[src/rtl/half_sub_bist.sv]
// Built-in self test for an external half subtractor.
// Walks {a,b} through 00,01,10,11 per pass and counts bad results.
module half_sub_bist #(
    parameter int SETTLE_CYCLES = 2,
    parameter int LOOPS         = 1,
    parameter int ERR_W         = 8
) (
    input  logic             clk,
    input  logic             rst_n,
    input  logic             start,
    output logic             a,
    output logic             b,
    input  logic             barrow,
    input  logic             diff,
    output logic             busy,
    output logic             done,
    output logic             pass,
    output logic [ERR_W-1:0] err_cnt,
    output logic             fail_seen,
    output logic [1:0]       first_fail_vec
);

    localparam int SW = (SETTLE_CYCLES > 1) ? $clog2(SETTLE_CYCLES) : 1;
    localparam int LW = (LOOPS > 1) ? $clog2(LOOPS) : 1;
    localparam logic [SW-1:0] SETTLE_LAST = SW'(SETTLE_CYCLES - 1);
    localparam logic [LW-1:0] LOOP_LAST   = LW'(LOOPS - 1);

    typedef enum logic [1:0] {
        IDLE,
        DRIVE,
        CHECK,
        DONE
    } state_t;

    state_t          state;
    logic [1:0]      vec;
    logic [SW-1:0]   settle;
    logic [LW-1:0]   loop_cnt;
    logic            mis;
    logic            exp_diff;
    logic            exp_barrow;

    // a/b come straight from the registered vector index
    assign a = vec[1];
    assign b = vec[0];

    assign exp_diff   = vec[1] ^ vec[0];
    assign exp_barrow = ~vec[1] & vec[0];
    assign mis        = (diff != exp_diff) | (barrow != exp_barrow);

    always_ff @(posedge clk or negedge rst_n) begin
        if (!rst_n) begin
            state          <= IDLE;
            vec            <= 2'b00;
            settle         <= '0;
            loop_cnt       <= '0;
            busy           <= 1'b0;
            done           <= 1'b0;
            pass           <= 1'b0;
            err_cnt        <= '0;
            fail_seen      <= 1'b0;
            first_fail_vec <= 2'b00;
        end else begin
            done <= 1'b0;
            unique case (state)
                IDLE: begin
                    if (start) begin
                        state          <= DRIVE;
                        busy           <= 1'b1;
                        vec            <= 2'b00;
                        settle         <= '0;
                        loop_cnt       <= '0;
                        pass           <= 1'b0;
                        err_cnt        <= '0;
                        fail_seen      <= 1'b0;
                        first_fail_vec <= 2'b00;
                    end
                end
                DRIVE: begin
                    if (settle == SETTLE_LAST) begin
                        state  <= CHECK;
                        settle <= '0;
                    end else begin
                        settle <= settle + 1'b1;
                    end
                end
                CHECK: begin
                    if (mis) begin
                        if (err_cnt != '1) begin
                            err_cnt <= err_cnt + 1'b1;
                        end
                        fail_seen <= 1'b1;
                        if (!fail_seen) begin
                            first_fail_vec <= vec;
                        end
                    end
                    if (vec == 2'b11) begin
                        vec <= 2'b00;
                        if (loop_cnt == LOOP_LAST) begin
                            state <= DONE;
                            busy  <= 1'b0;
                            done  <= 1'b1;
                            // err_cnt never wraps, so "no mismatch ever" is exact
                            pass  <= ~(fail_seen | mis);
                        end else begin
                            state    <= DRIVE;
                            loop_cnt <= loop_cnt + 1'b1;
                        end
                    end else begin
                        state <= DRIVE;
                        vec   <= vec + 2'b01;
                    end
                end
                DONE: begin
                    state <= IDLE;
                end
                default: begin
                    state <= IDLE;
                end
            endcase
        end
    end

endmodule
[config.mk]
export PLATFORM = asap7
export DESIGN_NAME = half_sub_bist
export DESIGN_NICKNAME = d
export VERILOG_FILES = /design/src/rtl/half_sub_bist.sv
export SDC_FILE = /design/constraint.sdc
export NUM_CORES = 1
export LEC_CHECK = 0
export BUFFER_PORTS_ARGS = -buffer_cell BUFx3_ASAP7_75t_R
export CORE_ASPECT_RATIO = 0.6
export CORE_UTILIZATION = 35
export CORNER = TC
export DETAILED_ROUTE_END_ITERATION = 6
export SLEW_MARGIN = 30
export SYNTH_ARGS = -nofsm -noshare
export SYNTH_HDL_FRONTEND = slang
export SYNTH_SLANG_ARGS = --single-unit
[constraint.sdc]
# times in ps, capacitances in fF
create_clock -name clk -period 260 [get_ports clk]
set_input_delay 52 -clock clk [delete_from_list [all_inputs] [get_ports clk]]
set_output_delay 52 -clock clk [all_outputs]
set_load 1 [all_outputs]
# Word level (Yosys, flattened, before mapping)
# Index checks and enable logic that the tools add are counted.
# W data, S select, Z words.
# word_totals
reg_bits	20
inputBits	5
out_inout_bits	16
word_cells	78
# op_classes
addsub	4
n_eq_ne	14
n_mux	33
bitwise_logic	6
reduce_logical	11
# op_table
cell	n
$mux W8	3
$mux W2	8
$pmux W8 S2	1
$ne A2 B2 Y1 const B	7
$mux W1	13
$reduce_and A4 Y1	3
$pmux W1 S2	5
$add A8 B1 Y8 const B	1
$ne A8 B8 Y1 const B	1
$pmux W2 S2	2
$pmux W2 S4	1
$eq A2 B2 Y1 const B	3
$reduce_and A2 Y1	3
$reduce_and A3 Y1	2
$reduce_bool A2 Y1	2
$add A1 B1 Y1 const B	2
$add A2 B1 Y2 const B	1
$eq A2 B1 Y1 const B	1
$logic_not A2 Y1	1
$ne A1 B1 Y1	2
$not A1 Y1	2
$or A1 B1 Y1	2
$and A1 B1 Y1	1
$xor A1 B1 Y1	1

# Logic depth before layout (Yosys ltp)
# Gate-level depths: netlist of the first run.
# depth
depth_word	9
depth_mapped	6

# Least setup slack after synthesis of the first run
# No wires, ideal clock.
# synth_path
path_kind	register to register
from	register err_cnt[1]
to	register err_cnt[2]
arrival_time_ps	262.7
setup_slack_ps	-30.8
stages_incl_launch_ff	6
path_buffers	0
synth_period_minus_slack_ps	290.8
path_cell_list	DFFASRHQNx1 -> OR4x1 -> OR4x1 -> OA21x2 -> OA211x2 -> OAI22x1
# synth_between
elab_chain_cells	4
# synth_rtl
element	line	rtl
start: declaration	18	output logic [ERR_W-1:0] err_cnt,
start signal: assignment	90	err_cnt <= err_cnt + 1'b1;
$add A8 B1 Y8	90	
$mux W8	89	if (err_cnt != '1) begin
$mux W8	88	if (mis) begin
$pmux W8 S2	65	unique case (state)
# Several ways; a longest one is shown, not always the timed one. The select of a mux whose other input is x is not followed.
# A chain may end at the register's enable or synchronous reset.

# Worst setup path in the final report of the first run
# layout_path
from	register vec[1]
to	register first_fail_vec[0]
# layout_between
elab_chain_cells	6
# layout_rtl
element	line	rtl
start: declaration	36	logic [1:0] vec;
start signal: assignment	111	vec <= vec + 2'b01;
$not A1 Y1	48	assign exp_barrow = ~vec[1] & vec[0];
$and A1 B1 Y1	48	
$ne A1 B1 Y1	49	assign mis = (diff != exp_diff) | (barrow != exp_barrow);
$or A1 B1 Y1 *	49	
$ne A2 B2 Y1 (no line) *	-	
$reduce_and A4 Y1 (no line) *	-	
end signal: assignment	94	first_fail_vec <= vec;
end: declaration	20	output logic [1:0] first_fail_vec
# Every way passes the cells marked *; elsewhere a longest branch is shown, timed or not.

==> results.cfg, run 1 <==
[outcome]
status = finished, violations left
violations = setup timing

[setup_path]
path_max_fanout = 5
worstSetupEndpointType = flop
r2r-end = first_fail_vec[0]
reg2regPathDepth = 6
criticalPathCategory = reg -> reg
required_ps = 291
r2r_slack_ps = -2
crit_path_start_kind = flop
reg2reg_from = vec[1]
worst_ep_arrival_time_ps = 294

[cts]
clkTransAtPathRegs_ps = 35
cts_sinks = 19
cts.path.max_buffers = 2
insertion_delay_ps = 47
htree_num_levels = 1
clockRootBuffer = BUFx2
cts_made_buffers = 3
cts_tree = built

[cells_and_area]
final_common_cell = BUFx3
post-route-util_pct = 52.53
layout-drive-gt1-share_pct = 39.66
antenna_cells = 0
fillCellCount = 247
fin_nets = 185
area_growth_pct = 39.71
most-common-layout-cells = BUFx3 (40), INVx1 (23), DFFASRHQNx1 (19), TIEHIx1 (19), AO21x1 (9)

[global_routing]
overflow = 0
grt_pass1_wl_um = 540
grt_max_degree = 20
track_usage_pct = 5.565
first_global_vias = 1207

[synthesis]
syn-cell-area_um2 = 15.79
synth.distinct_cells = 25
synthCells = 114
synth_comb_area_leader = compound AO/OA/AOI/OAI gates
avgSynthCellArea_um2 = 0.1385
yosys_warnings = 1
synth_top_area_share_pct = 45.61
synth_area_leader_cell = DFFASRHQNx1
synth-compound-area-share_pct = 24.28
ys_ff_latch = 19
ys_top_cells_by_area = DFFASRHQNx1 (46%), OAI22x1 (6.5%), INVx1 (6.4%)
synthAdderAreaFrac_pct = 0
synth-simple-area-share_pct = 21.05
synth_xor_area_share_pct = 1.016
ys_seq_area_share_pct = 45.61

[drt]
vias = 1297
route.m4.wl_um = 28
drt-m2-wl_um = 154
drc = 0
drt.antenna.violating_nets = 0
first_iter_violations = 23
drtPass1Iterations = 4
viasPerCell = 6.033
wl_um = 327
avgRoutedWirePerCell_um = 1.521
route.m3.wl_um = 135

[sta]
finalWorstSetupSlack_ps = -2.310
drv_slew = 0
timing.fmax_ghz = 3.812
setup-violations-final = 5
clock-skew-final_ps = 4.201
hold_viol = 0
tns_ps = -8.176
slew-limit-headroom_pct = 79.92
period_share_pct = 100.9
fin_crit_ps = 262.3
worst_slew_pin_slew_ps = 64.27
rsz0062_at_grt = yes

[floorplanning]
initial_core_util_pct = 37.60
fp.dieH_um = 7.203
dieArea_um2 = 76.86
die_w_um = 10.67
rows = 18
core_area_um2 = 41.99
ios = 21

[place]
place_congestion = 0.5868
dpl.hpwl_um = 244.2
port-buffer-count = 20
dp_slack_ps = -14.02

[power]
p_per_area_nw_per_um2 = 17340
p_leak_nw = 18.86
peakVddDrop_mv = 4.644

[worst_hold_path]
hold_path.class = in -> async

[job]
maxCapViolCount = 0
## sequential cells by signal, indices dropped and copies added, names as in the netlist
register        count
busy                1
done                1
err_cnt             8
fail_seen           1
first_fail_vec      2
pass                1
settle              1
state               2
vec                 2
## synthesized netlist by cell type
master,n
AND2x2,3
AND3x1,5
AND4x1,2
AO21x1,9
AO32x1,1
AOI21x1,2
BUFx2,1
BUFx3,1
DFFASRHQNx1,19
INVx1,23
INVx2,1
NAND2x1,7
NAND3x1,1
NAND3x2,1
NOR2x1,4
OA211x2,7
OA21x2,4
OA31x2,1
OAI21x1,2
OAI22x1,7
OR2x2,3
OR3x1,5
OR4x1,3
TIEHIx1,1
XNOR2x2,1
## worst max path at each step
| stage | start | end | slack [ps] | cells after the start |
|---|---|---|---|---|
| 3_5_place_dp | err_cnt[3] | err_cnt[5] | -14 | 5 |
| 2_1_floorplan | err_cnt[1] | err_cnt[2] | -26 | 5 |
| 6_report | vec[1] | first_fail_vec[0] | -2 | 6 |
| 5_1_grt | err_cnt[3] | err_cnt[2] | -8 | 6 |
| 4_1_cts | err_cnt[3] | err_cnt[5] | -1 | 5 |
| 3_3_place_gp | vec[1] | first_fail_vec[0] | -9 | 6 |
## area by class of cell
cell class	count	area [um2]	share of cell area [%]
multi-input cells	69	7.480	33.91
flip-flops and latches	19	7.203	32.65
repair buffers	44	4.010	18.18
inverters	24	1.064	4.825
well taps	36	1.050	4.759
tie cells	19	0.8311	3.767
clock buffers	4	0.4228	1.917
## per-stage QoR
stage                     hold slack (ps)  area [um2]  power (mW)  std cells
after floorplan                     30.84       16.65      0.2507        132
after global placement              57.86       20.81      0.3142        202
after detailed placement            58.01       20.81      0.3159        202
after CTS                          0.5606       21.90      0.3824        213
after global routing                15.36       22.06      0.3970        215
final                               12.85       22.06      0.3825        215
## worst max-delay path: stages, from the launching register on
cell and delay, ps:
DFFASRHQNx1 78, XNOR2x2 37, OA31x2 29, AO21x2 31, BUFx6f 22, AND4x1 30
AO21x1 18
## metal layers
layer	share of wire [%]	GRT usage (%)	up-vias
M2	47	13.74	732
M3	41	9.406	55
M7	0	0	-
M6	0	0	0
M5	2.8	1.499	0
M4	8.6	2.828	12
M1	-	-	498
## kinds of logic after synthesis
group,after synthesis
AOI/OAI and AO/OA,33
xor gates and xnor gates,1
buffers and inverters,26
other,1
DFF,19
and+or+nand+nor,34
## power breakdown
group / leakage [nW] / internal (mW) / switching (mW)
Clock: 0.512 / 0.0280 / 0.0284
Combinational: 15.4 / 0.110 / 0.0997
Sequential: 2.95 / 0.0939 / 0.0221
## timing repair
action	4_1_cts	5_1_grt
gates cloned	1	0
setup buffers	6	1
gates resized for setup	2	0
pin swaps	6	7
hold buffers	0	1
setup endpoints to repair	10	10
endpoints found under the hold margin	0	1
Note: power is estimated with default switching activity, not from simulation.
==> run 2: changes to the inputs <==
CTS_BUF_LIST = BUFx4_ASAP7_75t_R   (was default)
clock period = 280 ps   (was 260 ps; I/O delays follow)
==> run 2 against run 1 <==
The flow now finishes without violations. First-iteration DRC count down 35%. Wire length is 1.5% higher. Die area stayed put. Non-clock buffer count shrank 10. Clock-buffer cell count down 1. Cell area is 5.0% lower. Largest power group unchanged.
==> results.cfg, run 2 (synthesis results as in run 1) <==
[cells_and_area]
instances_no_fill = 205
antenna_cells = 0
final_area_um2 = 20.97
area_growth_pct = 32.78
layout-drive-gt1-share_pct = 35.50
final_common_cell = BUFx3
largest_reg_flops = 8
seqCellArea_um2 = 7.203
fillCellCount = 250
fin_nets = 175
multiInputGateArea_um2 = 7.421
post-route-util_pct = 49.93
top_register = err_cnt
most-common-layout-cells = BUFx3 (33), INVx1 (23), DFFASRHQNx1 (19), TIEHIx1 (19), AO21x1 (9)

[sta]
rsz0062_at_grt = no
hold_viol = 0
fin_crit_ps = 273.4
holdWs_ps = 2.140
period_share_pct = 97.66
worst_slew_pin_slew_ps = 62.24
slew-limit-headroom_pct = 80.55
tns_ps = 0
drv_slew = 0
setup-violations-final = 0
finalWorstSetupSlack_ps = 6.551
clock-skew-final_ps = 3.288
timing.fmax_ghz = 3.657

[place]
dpl.hpwl_um = 250.4
dp_slack_ps = -5.090
place_congestion = 0.5489
dp_cells = 200
placed_cell_area_um2 = 20.50
port-buffer-count = 20

[drt]
wl_um = 332
viasPerCell = 6.156
drt.antenna.violating_nets = 0
vias = 1262
first_iter_violations = 15
avgRoutedWirePerCell_um = 1.620
drtPass1Iterations = 2
drc = 0

[power]
peakVddDrop_mv = 3.968
switching_share_pct = 40.68
p_per_area_nw_per_um2 = 15910
p_clk_share_pct = 14.0
power_switching_mw = 0.1357
p_leak_nw = 16.79
seqPwrFrac_pct = 32.7
intPower_mw = 0.1979
pwr-share-comb_pct = 53.3
power_mw = 0.3336

[cts]
clockRootBuffer = BUFx4
postCtsSetupBuffers = 0
cts_made_buffers = 3
cts_sinks = 19
insertion_delay_ps = 53
cts_hold_buf = 0
cts_tree = built
clkTransAtPathRegs_ps = 21
htree_num_levels = 1
cts.path.max_buffers = 2

[floorplanning]
die_w_um = 10.67
core_area_um2 = 41.99
dieArea_um2 = 76.86
initial_core_util_pct = 37.60
fp.dieH_um = 7.203
rows = 18
ios = 21

[global_routing]
grt_max_degree = 20
first_global_vias = 1109
overflow = 0
track_usage_pct = 5.454
grt_pass1_wl_um = 518

[setup_path]
path_max_fanout = 6
reg2regPathDepth = 6
required_ps = 317
worst_ep_arrival_time_ps = 310
worstSetupEndpointType = flop
criticalPathCategory = reg -> reg
crit_path_start_kind = flop

[job]
maxCapViolCount = 0

[worst_hold_path]
hold_path.class = in -> async

[outcome]
status = complete, no violations
-- run 2: changes by cell type in the layout (fill, tap and decap cells not counted) --
cell / before / now
BUFx6f: 3 / 1
INVx2: 1 / 2
NAND2x2: 1 / 0
BUFx10: 1 / 0
NAND2x1: 6 / 7
BUFx3: 40 / 33
BUFx2: 4 / 0
BUFx4: 0 / 3
-- run 2: area by class of cell --
cell class                 count  share of cell area, %
clock buffer                   3                  1.460
tie                           19                  3.964
multi-input combinational     69                  35.40
sequential                    19                  34.35
inverter                      24                  5.077
tap                           36                  5.007
clock inverter                 1                 0.2782
timing repair buffer          34                  14.46
-- run 2: power groups by stage --
stage | Clock (mW) | Combinational (mW) | Sequential [mW]
after floorplan | 0 | 0.121 | 0.110
after global placement | 0 | 0.174 | 0.111
after detailed placement | 0 | 0.176 | 0.111
after CTS | 0.0475 | 0.177 | 0.109
after global routing | 0.0500 | 0.186 | 0.110
final | 0.0467 | 0.178 | 0.109
-- run 2: timing repair --
action	4_1_cts	5_1_grt
endpoints found under the setup margin	2	4
gates resized for setup	1	0
gates cloned	0	1
pin swaps	0	3
-- run 2: path summary, 6_finish.rpt --
path	start	end	slack, ps
hold reg to reg	pass	pass	56
setup / recovery	vec[1]	first_fail_vec[0]	7
hold / removal	rst_n	err_cnt[2]	2
max in group asynchronous	rst_n	pass	259
min in group clk	start	vec[0]	39
setup reg to reg	vec[1]	first_fail_vec[0]	7
-- run 2: worst max-delay path: stages, from the launching register on --
cell and delay [ps]:
DFFASRHQNx1 81, OR4x1 44, OA31x2 33, AO21x2 33
BUFx3 26, NAND3x1 18, AO21x1 21
-- run 2: routing by layer --
| metal | wire length, um | GRT usage [%] |
|---|---|---|
| M6 | 0 | 0 |
| M3 | 145 | 9.491 |
| M2 | 143 | 13.11 |
| M5 | 8 | 1.269 |
| M7 | 0 | 0 |
| M4 | 34 | 3.042 |
==> run 3: changes to the inputs <==
CORE_ASPECT_RATIO = 0.8   (was 0.6)
==> run 3 against run 2 <==
Critical path depth fell by 1. Cell count grew 3.4%. Sequential share of layout area is 0.40 points lower.
==> results.cfg, run 3 (synthesis results as in run 1) <==
[setup_path]
reg2regPathDepth = 5
crit_slowest_cell = DFFASRHQNx1
worst_ep_arrival_time_ps = 306
worstSetupEndpointType = flop
crit_path_start_kind = flop
critical_path.top_delay_family = compound AO/OA/AOI/OAI gates
criticalPathCategory = reg -> reg
path_max_fanout = 8
slowest_delay_ps = 69
path_common_cell = OR4x1
crit_chain = OR4x1, OR4x1, OA21x2, OA211x2, OAI22x1
required_ps = 314
cp_num_buf_inv = 0
cp.depth = 5

[sta]
hold_viol = 0
period_share_pct = 96.96
setup-violations-final = 0
rsz0062_at_grt = no
drv_slew = 0
worst_slew_pin_slew_ps = 59.10
tns_ps = 0
holdWs_ps = 1.766
finalWorstSetupSlack_ps = 8.503
slew-limit-headroom_pct = 81.53
clock-skew-final_ps = 3.052
fin_crit_ps = 271.5
timing.fmax_ghz = 3.683

[cells_and_area]
most-common-layout-cells = BUFx3 (36), INVx1 (23), DFFASRHQNx1 (19), TIEHIx1 (19), AO21x1 (8)
layout-drive-gt1-share_pct = 36.47
area_growth_pct = 34.35
fin_nets = 176
largest_reg_flops = 8
instances_no_fill = 212
final_common_cell = BUFx3
top_register = err_cnt
antenna_cells = 0

[drt]
drt-m2-wl_um = 126
wl_um = 293
vias = 1213
route.m3.wl_um = 130
drc = 0
drt.antenna.violating_nets = 0
route.m4.wl_um = 22
viasPerCell = 5.722
avgRoutedWirePerCell_um = 1.382
drtPass1Iterations = 3
first_iter_violations = 32

[place]
place_congestion = 0.4790
port-buffer-count = 20
dpl.hpwl_um = 238.1
dp_cells = 204
dp_slack_ps = -5.563

[floorplanning]
initial_core_util_pct = 37.37
core_area_um2 = 42.25
dieArea_um2 = 76.14
rows = 21
die_w_um = 9.509
ios = 21
fp.dieH_um = 8.007

[cts]
cts_tree = built
insertion_delay_ps = 51
htree_num_levels = 1
clockRootBuffer = BUFx4
cts_made_buffers = 3
clkTransAtPathRegs_ps = 21
cts.path.max_buffers = 2
cts_sinks = 19

[worst_hold_path]
hold_path.class = in -> async

[global_routing]
overflow = 0
track_usage_pct = 4.890
grt_max_degree = 20
first_global_vias = 1157
grt_pass1_wl_um = 487

[power]
peakVddDrop_mv = 5.068
p_leak_nw = 16.92
power_mw = 0.3360
p_per_area_nw_per_um2 = 15840

[job]
maxCapViolCount = 0

[outcome]
status = complete, no violations
run 3: worst register-to-register path: stages (launching register included):
cell	delay [ps]
DFFASRHQNx1	69
OR4x1	44
OR4x1	45
OA21x2	38
OA211x2	43
OAI22x1	15
run 3: worst paths after layout:
path                            start         end  slack (ps)
min in group clk                start      vec[0]          40
min reg2reg                      pass        pass          59
min                             rst_n  err_cnt[1]           2
max in group asynchronous       rst_n  err_cnt[7]         258
max                        err_cnt[3]  err_cnt[1]           9
max reg2reg                err_cnt[3]  err_cnt[1]           9
run 3: where the power goes:
part / switching, mW / leakage, nW / internal (mW)
clock network: 0.0239 / 0.477 / 0.0257
logic: 0.0884 / 13.5 / 0.0920
registers: 0.0183 / 2.95 / 0.0876
run 3: what timing repair did:
action | CTS | global route
setup buffers | 3 | 1
setup endpoints to repair | 7 | 6
resized for setup | 1 | 0
hold buffers | 0 | 0
pin swaps | 0 | 2
run 3: cell type report:
type / count / area, um2
fill: 227 / 21.04
tap: 42 / 1.225
timing repair buffer: 36 / 3.149
inverter: 24 / 1.064
multi-input combinational: 68 / 7.334
tie: 19 / 0.8311
clock buffer: 4 / 0.4082
sequential: 19 / 7.203
run 3: through the flow:
| step | instance area [um2] | utilization [%] |
|---|---|---|
| 5_1_grt | 21.21 | 50.21 |
| 2_1_floorplan | 16.58 | - |
| 4_1_cts | 21.13 | 50.00 |
| 3_3_place_gp | 20.44 | 48.38 |
| 6_report | 21.21 | 50.21 |
| 3_5_place_dp | 20.44 | 48.38 |
run 3: metal layers:
metal  vias up  part of all wire, %  global-route usage [%]
M5           0                  4.8                   2.310
M3          48                   44                   8.880
M6           0                    0                       0
M4          14                  7.5                   1.738
M2         673                   43                   11.26
M1         478                    -                       -
M7           -                    0                       0
